<file path="src/rtl/register_file_mp_if.sv">
// ----------------------------------------------------------------------------
// register_file_mp_if
// Bundles the read, write and reserve ports of the multi-port register file.
//
// Parameters: WIDTH (data bits), DEPTH (registers), NREAD, NWRITE.
// Signals:
//   rsel    NREAD*AW      read selects, port i = rsel[i*AW +: AW]
//   rdat    NREAD*WIDTH   read data,    port i = rdat[i*WIDTH +: WIDTH]
//   rbusy   NREAD         busy bit of the register selected by read port i
//   wen     NWRITE        write enables
//   wsel    NWRITE*AW     write selects
//   wdat    NWRITE*WIDTH  write data
//   rsv_en  1             reserve request (mark rsv_sel busy)
//   rsv_sel AW            register to reserve
// Modports: master drives selects/writes/reserve; slave is the register file.
// ----------------------------------------------------------------------------
interface register_file_mp_if #(
    parameter int WIDTH  = 32,
    parameter int DEPTH  = 32,
    parameter int NREAD  = 2,
    parameter int NWRITE = 1
) ();
    localparam int AW = $clog2(DEPTH);

    logic [NREAD*AW-1:0]     rsel;
    logic [NREAD*WIDTH-1:0]  rdat;
    logic [NREAD-1:0]        rbusy;
    logic [NWRITE-1:0]       wen;
    logic [NWRITE*AW-1:0]    wsel;
    logic [NWRITE*WIDTH-1:0] wdat;
    logic                    rsv_en;
    logic [AW-1:0]           rsv_sel;

    modport master (
        output rsel, wen, wsel, wdat, rsv_en, rsv_sel,
        input  rdat, rbusy
    );

    modport slave (
        input  rsel, wen, wsel, wdat, rsv_en, rsv_sel,
        output rdat, rbusy
    );
endinterface

</file>
<file path="src/rtl/register_file_mp.sv">
// ----------------------------------------------------------------------------
// register_file_mp
// Parametrised multi-port integer register file with a per-register busy
// scoreboard (reserve at issue, clear at writeback).
//
// Ports:
//   CLK  in  clock, all state updates on posedge
//   RST  in  synchronous reset, active-high; clears registers and busy bits
//   bus  register_file_mp_if.slave: combinational reads (rsel/rdat/rbusy),
//        synchronous writes (wen/wsel/wdat), reserve (rsv_en/rsv_sel)
//
// Parameters: WIDTH, DEPTH (power of two), NREAD, NWRITE, ZERO_REG
//   (1 = register 0 reads zero, ignores writes and reserves).
//
// Optional feature, macro RF_BYPASS_EN: when defined, a read port whose select
// matches a same-cycle write returns that write data (highest-numbered port
// wins) and the next-state busy bit. Undefined: reads return current state.
// ----------------------------------------------------------------------------
module register_file_mp #(
    parameter int WIDTH    = 32,
    parameter int DEPTH    = 32,
    parameter int NREAD    = 2,
    parameter int NWRITE   = 1,
    parameter int ZERO_REG = 1
) (
    input logic               CLK,
    input logic               RST,
    register_file_mp_if.slave bus
);
    localparam int AW       = $clog2(DEPTH);
    localparam bit HAS_ZERO = (ZERO_REG != 0);

    logic [WIDTH-1:0]       regs   [DEPTH];
    logic [DEPTH-1:0]       busy;

    // Per-register view of this cycle's writes after collision resolution.
    logic [DEPTH-1:0]       wr_hit;
    logic [WIDTH-1:0]       wr_val [DEPTH];
    logic [DEPTH-1:0]       busy_nxt;

    logic [NREAD*WIDTH-1:0] rdat_c;
    logic [NREAD-1:0]       rbusy_c;

    // Later ports overwrite earlier ones, so the highest-numbered port wins a
    // collision on the same register.
    always_comb begin
        // NOTE: every combinational output gets a default first so no path
        // leaves it unassigned, which would otherwise infer a latch.
        wr_hit = '0;
        for (int r = 0; r < DEPTH; r++) wr_val[r] = '0;
        for (int j = 0; j < NWRITE; j++) begin
            if (bus.wen[j]) begin
                wr_hit[bus.wsel[j*AW +: AW]] = 1'b1;
                wr_val[bus.wsel[j*AW +: AW]] = bus.wdat[j*WIDTH +: WIDTH];
            end
        end
        if (HAS_ZERO) begin
            wr_hit[0] = 1'b0;
            wr_val[0] = '0;
        end
    end

    // Writeback clears busy; a reserve in the same cycle wins because it
    // names a newer producer for the register.
    always_comb begin
        busy_nxt = busy & ~wr_hit;
        if (bus.rsv_en && !(HAS_ZERO && bus.rsv_sel == '0))
            busy_nxt[bus.rsv_sel] = 1'b1;
    end

    always_ff @(posedge CLK) begin
        if (RST) begin
            // NOTE: the register array is reset explicitly because software
            // relies on every register reading zero after reset; this costs
            // a reset path on every storage bit, so it is not a free choice.
            for (int r = 0; r < DEPTH; r++) regs[r] <= '0;
            busy <= '0;
        end else begin
            // NOTE: state is updated with non-blocking assignments so every
            // register samples pre-edge values regardless of statement order.
            for (int r = 0; r < DEPTH; r++) begin
                if (wr_hit[r]) regs[r] <= wr_val[r];
            end
            busy <= busy_nxt;
        end
    end

    always_comb begin
        rdat_c  = '0;
        rbusy_c = '0;
        for (int i = 0; i < NREAD; i++) begin
            rdat_c[i*WIDTH +: WIDTH] = regs[bus.rsel[i*AW +: AW]];
            rbusy_c[i]               = busy[bus.rsel[i*AW +: AW]];
`ifdef RF_BYPASS_EN
            if (wr_hit[bus.rsel[i*AW +: AW]]) begin
                rdat_c[i*WIDTH +: WIDTH] = wr_val[bus.rsel[i*AW +: AW]];
                rbusy_c[i]               = busy_nxt[bus.rsel[i*AW +: AW]];
            end
`endif
            // Register 0 reads as zero even before its storage has been reset.
            if (HAS_ZERO && bus.rsel[i*AW +: AW] == '0) begin
                rdat_c[i*WIDTH +: WIDTH] = '0;
                rbusy_c[i]               = 1'b0;
            end
        end
    end

    assign bus.rdat  = rdat_c;
    assign bus.rbusy = rbusy_c;
endmodule

</file>
<file path="src/flat_wrapper.sv">
// flat-port wrapper written by rule: the top's interface ports become plain ports
module register_file_mp_flat 
#(
    parameter int WIDTH    = 32,
    parameter int DEPTH    = 32,
    parameter int NREAD    = 2,
    parameter int NWRITE   = 1,
    parameter int ZERO_REG = 1
)
  (CLK, RST, bus_rsel, bus_wen, bus_wsel, bus_wdat, bus_rsv_en, bus_rsv_sel, bus_rdat, bus_rbusy);
  register_file_mp_if #(.WIDTH(WIDTH), .DEPTH(DEPTH), .NREAD(NREAD), .NWRITE(NWRITE)) bus_i ();
  input logic CLK;
  input logic RST;
  input wire logic [$bits(bus_i.rsel)-1:0] bus_rsel;
  input wire logic [$bits(bus_i.wen)-1:0] bus_wen;
  input wire logic [$bits(bus_i.wsel)-1:0] bus_wsel;
  input wire logic [$bits(bus_i.wdat)-1:0] bus_wdat;
  input wire logic [$bits(bus_i.rsv_en)-1:0] bus_rsv_en;
  input wire logic [$bits(bus_i.rsv_sel)-1:0] bus_rsv_sel;
  output wire logic [$bits(bus_i.rdat)-1:0] bus_rdat;
  output wire logic [$bits(bus_i.rbusy)-1:0] bus_rbusy;
  assign bus_i.rsel = bus_rsel;
  assign bus_i.wen = bus_wen;
  assign bus_i.wsel = bus_wsel;
  assign bus_i.wdat = bus_wdat;
  assign bus_i.rsv_en = bus_rsv_en;
  assign bus_i.rsv_sel = bus_rsv_sel;
  assign bus_rdat = bus_i.rdat;
  assign bus_rbusy = bus_i.rbusy;
  register_file_mp #(.WIDTH(WIDTH), .DEPTH(DEPTH), .NREAD(NREAD), .NWRITE(NWRITE), .ZERO_REG(ZERO_REG)) u_core (.CLK(CLK), .RST(RST), .bus(bus_i));
endmodule
</file>
<file path="config.mk">
export PLATFORM = asap7
export DESIGN_NAME = register_file_mp_flat
export DESIGN_NICKNAME = d
export VERILOG_FILES = /design/src/rtl/register_file_mp_if.sv /design/src/rtl/register_file_mp.sv /design/src/flat_wrapper.sv
export SDC_FILE = /design/constraint.sdc
export NUM_CORES = 2
export LEC_CHECK = 0
export BUFFER_PORTS_ARGS = -buffer_cell BUFx2_ASAP7_75t_R
export CAP_MARGIN = 20
export CORE_MARGIN = 1.5
export CORE_UTILIZATION = 53
export CORNER = BC
export DETAILED_ROUTE_END_ITERATION = 10
export HOLD_SLACK_MARGIN = 10.0
export PLACE_DENSITY = 0.71
export SLEW_MARGIN = 15
export SYNTH_ARGS = -nofsm -noshare
export SYNTH_HDL_FRONTEND = slang
export SYNTH_SLANG_ARGS = --single-unit
export TNS_END_PERCENT = 20
</file>
<file path="constraint.sdc">
# times in ps, capacitances in fF
create_clock -name CLK -period 500 [get_ports CLK]
set_clock_uncertainty 5 [all_clocks]
set_input_delay 50 -clock CLK [delete_from_list [all_inputs] [get_ports CLK]]
set_output_delay 50 -clock CLK [all_outputs]
set_load 10 [all_outputs]
</file>
## Yosys cells after proc, flatten, opt, wreduce, memory -nomap -nowiden

Memory sizes are Yosys's and may differ from the RTL's.
Cells that the tools add are included.

| storage, ports and cells | value |
|---|---|
| register bits | 32 |
| memory bits (writable) | 1024 |
| input port bits | 56 |
| memories | 1 |

Memory list:

| memory | words | width | rd ports | clocked after Yosys merged registers in | wr ports | RTL line | text |
|---|---|---|---|---|---|---|---|
| u_core.regs | 32 | 32 | 2 | 0 | 32 | register_file_mp.sv:33 | `logic [WIDTH-1:0] regs [DEPTH];` |

| operators by class | value |
|---|---|
| magnitude comparators | 8 |
| mux-type cells | 143 |
| bitwise operators | 36 |
| reduce and logical (&&, ||, !) cells | 8 |

Operator list:

| kind | count |
|---|---|
| 32-bit 2-to-1 mux | 36 |
| 992-bit AND | 1 |
| 992-bit 2-to-1 mux | 1 |
| 32-bit demux with 5-bit select | 1 |
| 1-bit 2-to-1 mux | 101 |
| 32-bit AND | 1 |
| 32-bit inverter | 1 |
| 32-bit bitwise OR | 1 |
| 1-bit bitwise OR | 31 |
| 5-bit by 6-bit < comparator with 1-bit output, second input constant | 4 |
| 5-bit logical NOT | 3 |
| 1-bit binary-select mux with 5-bit select | 2 |
| 1-bit demux with 5-bit select | 2 |
| 5-bit by 1-bit >= comparator with 1-bit output, second input constant | 2 |
| 6-bit >= comparator, second input constant | 1 |
| 6-bit by 1-bit < comparator with 1-bit output, second input constant | 1 |
| 5-bit inverter with 6-bit output | 1 |
| 1-bit logical AND | 4 |
| 1-bit logical NOT | 1 |

## Logic depth before layout (Yosys ltp)

| logic depth | value |
|---|---|
| depth in word-level cells | 9 |
| depth in mapped cells | 10 |
| gate-level depth less buffers | 6 |

## Least setup slack after synthesis

OpenSTA, ideal clock, no wires.

| timing path | value |
|---|---|
| path kind | input-to-output |
| start | input bus_rsel[6] |
| end | output bus_rbusy[1] |
| arrival | 229.7 ps |
| setup slack | 215.3 ps |
| stages | 9 |
| buffers on the path | 4 |
| path through | BUFx3 BUFx6f BUFx4f BUFx3 AO21x1 AO21x1 AO22x1 AO221x1 AO21x1 |

| on the way | value |
|---|---|
| cells in the longest elaborated chain, start to end | 3 |
| elaborated cells between the ends (all ways) | 4 |
| those cells by class | mux (3); reduce/logical (1) |

RTL lines:

| what | RTL line | text |
|---|---|---|
| from (decl) | flat_wrapper.sv:14 | `input wire logic [$bits(bus_i.rsel)-1:0] bus_rsel;` |
| 1-bit binary-select mux with 5-bit select | register_file_mp.sv:93 | `rbusy_c[i] = busy[bus.rsel[i*AW +: AW]];` |
| 1-bit 2-to-1 mux (implied by the code) | register_file_mp.sv:93 |  |
| 1-bit 2-to-1 mux (*) | register_file_mp.sv:101 | `if (HAS_ZERO && bus.rsel[i*AW +: AW] == '0) begin` |
| to (decl) | flat_wrapper.sv:21 | `output wire logic [$bits(bus_i.rbusy)-1:0] bus_rbusy;` |

Every way passes the cells marked *; elsewhere a longest branch is shown, timed or not. The select of a mux whose other input is x is not followed.

## Worst setup path after layout

| timing path | value |
|---|---|
| start | input bus_rsel[1] |
| end | output bus_rdat[19] |

| on the way | value |
|---|---|
| cells in the longest elaborated chain, start to end | 2 |
| elaborated cells between the ends (all ways) | 3 |
| those cells by class | mux (1); reduce/logical (1); memory (1) |

RTL lines:

| what | RTL line | text |
|---|---|---|
| memory read 32 x 32 bit / 5-bit logical NOT (equally long branches) | n/a |  |
| 32-bit 2-to-1 mux (*) | register_file_mp.sv:101 |  |
| to (decl) | flat_wrapper.sv:20 | `output wire logic [$bits(bus_i.rdat)-1:0] bus_rdat;` |

Every way passes the cells marked *; elsewhere a longest branch is shown, timed or not.

==> results.md <==
- Run status: finished clean
- Buffer depth of the longest clock path: 3
- Largest delay share family, worst path: buffers and inverters
- Number of unique standard cell types used by synthesis: 27
- Critical path endpoint category: primary output
- Weighted congestion reported at the end of routability-driven placement: 0.626
- Critical Path, Cell by Cell: BUFx8 -> INVx2 -> BUFx6f -> OA211x2 -> OR3x1 -> AND3x1 -> OR4x1 -> OA21x2 -> BUFx2
- Final antenna-violating net count: 0
- Quantity of I/O buffers inserted on ports: 121
- Clock tree root driver cell: BUFx8_ASAP7_75t_R
- Total routing usage reported by global routing: 17.7%
- Area of the mapped netlist: 834 um2
- Dominant register cell in the synthesized netlist: DFFHQNx1_ASAP7_75t_R
- Clock insertion delay at the later pin of the skew report: 85 ps
- Part of the Yosys area used for sequential elements: 35.8%
- Clock H-tree levels: 2
- Maxcap violations: 0
- Max-slew headroom at the worst pin: 19.8%
- N_diodes: 0
- Leak pwr: 524 nW
- Clock-pin transition on the worst setup and hold timing paths: 16 ps
- Ys Warns: 1
- Sum of overflow across all layers after global routing: 0
- Largest fanout on the critical path: 61
- Critical path data arrival time: 399 ps
- Detailed Route WL: 28.1 mm
- Leading cell type in the layout, fill and taps excluded: DFFHQNx1_ASAP7_75t_R
- Largest incremental delay on the critical path: 63 ps
- Num Clock Sinks: 1024
- M3 routed wirelength: 12.9 mm
- Vias post-DR: 68075
- Top cell type's share of synthesized area: 35.8%
- Number of max-slew violations in the final report: 0
- Residual DRC count: 0
- Count of pins on the block boundary: 122
- Synthesized area per cell: 0.129 um2
- Leading post-synthesis cells by cell area: DFFHQNx1_ASAP7_75t_R, OAI22x1_ASAP7_75t_R, OA211x2_ASAP7_75t_R
- Async set-or-reset flop fraction in the synthesized netlist: 0%
- Setup violation total in the final timing report: 0
- Worst Setup Path Type: in -> out
- Worst-margin pin slew: 256 ps
- Number of rows created at floorplan: 146
- Via count of the first global-routing pass: 55922
- Proportion of layout cells with a drive suffix above 1: 27.9%
- Initial core utilization: 53.4%
- End-of-flow core utilization: 54.2%
- Routed wire length per instance: 4.28 um
- Critical Path Source Type: primary input
- Largest voltage drop on the vdd net: 4.12 mV
- Final worst path period need: 454 ps
- Core footprint: 0.00156 mm2
- Hold WC Path Type: in -> reg
- Number of standard cells after synthesis: 6475
- First-pass iteration count of the detailed router: 5
- Number of buffers inserted to repair setup after CTS: 0
- Final Cycle Share: 90.7%
- Setup TNS: 0 ps
- Power Total: 6.73 mW
- Count of instances resized after the clock tree is built: 0
- Worst Path Buf+Inv: 4
- First DRT Iteration DRCs: 1894
- Leading area contributor after synthesis: DFFHQNx1_ASAP7_75t_R
- Total clock buffers created by CTS: 53
- Unrepaired setup endpoints after global routing: no
- FMAX: 2210 MHz
- Total M4 wirelength after detailed routing: 5.58 mm
- Horiz. Die Dim: 42.7 um
- Syn nets: 6531
- Die outline area: 0.00182 mm2
- Vias per std cell: 10.4
- Die height: 42.7 um
- Area growth syn-to-layout: 1.45%
- Areal power density over the cells: 7950 mW/mm2
- Quantity of hold-fixing buffers added after cts: 48
- Cell with the largest stage delay on the worst path: OA211x2_ASAP7_75t_R
- Number of endpoints with negative hold slack in the final report: 0
- HPWL after detailed placement: 16.8 mm
- Synthesized flop and latch total: 1024
- Smallest setup slack after layout: 46.5 ps
- Net count of the finished layout: 6228
- Largest net degree at the start of global routing: 78
- Most frequent cells in the layout: DFFHQNx1_ASAP7_75t_R, OAI22x1_ASAP7_75t_R, OA211x2_ASAP7_75t_R, NAND2x1_ASAP7_75t_R, INVx1_ASAP7_75t_R
- Routed length on M2: 8.54 mm
- CTS tree: built
- Crit path required time: 445 ps
- First-pass GRT wire length: 38.3 mm
- Placement Setup Slack: 80.6 ps
## state kept, by name (all words and copies together), names as in the netlist
register and cells:
u_core.regs 992, u_core.busy 32
## path summary, 6_finish.rpt
path                        from                   to  slack, ps  cells past startpoint
max                  bus_rsel[1]         bus_rdat[19]         46                      9
min reg2reg  u_core.regs[12][24]  u_core.regs[12][24]         31                      1
max reg2reg       u_core.busy[3]       u_core.busy[3]        415                      2
min                 bus_wdat[31]  u_core.regs[19][31]         13                      4
## worst min-delay path, delay by kind of cell
kind                   cells  cell delay [ps]
AO/OA/AOI/OAI              1               13
buffers and inverters      2               42
AND/OR/NAND/NOR            1                8
## layout make-up
| type | instances | area, um2 |
|---|---|---|
| clock buffer | 83 | 21.2 |
| clock inverter | 10 | 0.933 |
| fill | 7833 | 716 |
| inverter | 663 | 29.1 |
| multi-input combinational | 4023 | 448 |
| sequential | 1024 | 299 |
| tap | 366 | 10.7 |
| timing repair buffer | 407 | 37.3 |
## synth_stat cells, types with 52 or more instances
cell and count:
BUFx2_ASAP7_75t_R 578, NOR2x1_ASAP7_75t_R 54, AND2x2_ASAP7_75t_R 113, OAI22x1_ASAP7_75t_R 1023, OA21x2_ASAP7_75t_R 171, OR3x1_ASAP7_75t_R 268
NAND2x1_ASAP7_75t_R 905, AND3x1_ASAP7_75t_R 81, DFFHQNx1_ASAP7_75t_R 1024, AO21x1_ASAP7_75t_R 332, OA211x2_ASAP7_75t_R 897, BUFx3_ASAP7_75t_R 163
OR4x1_ASAP7_75t_R 52, INVx1_ASAP7_75t_R 660
## cells by family after synthesis
| logic type | after synthesis | synth area share [%] |
|---|---|---|
| AO/OA/AOI/OAI | 2537 | 37.9 |
| AND/OR/NAND/NOR | 1486 | 15.7 |
| buffers and inverters | 1428 | 10.6 |
| flip-flops | 1024 | 35.8 |
## routing by layer
| layer | up-vias | GRT usage, % | share of wire [%] |
|---|---|---|---|
| M1 | 22524 | - | - |
| M4 | 798 | 7.66 | 20 |
| M3 | 7405 | 34.6 | 46 |
| M6 | 10 | 0.0340 | 0.13 |
| M2 | 37293 | 40.5 | 30 |
| M5 | 45 | 3.96 | 3.6 |
| M7 | - | 0.137 | 0.085 |
## where the power goes
part,internal [mW],switching [mW]
logic,0.447,0.789
registers,3.12,0.0266
clock network,1.20,1.14
total,4.77,1.96
## metrics by stage
stage	std cells	cell area, um2	hold slack, ps
6_report	6576	846	13.5
4_1_cts	6576	846	10.3
3_5_place_dp	6435	820	30.3
5_1_grt	6576	846	10.1
3_3_place_gp	6435	820	30.3
2_1_floorplan	6475	834	29.4
Note: power is estimated with default switching activity, not from simulation.
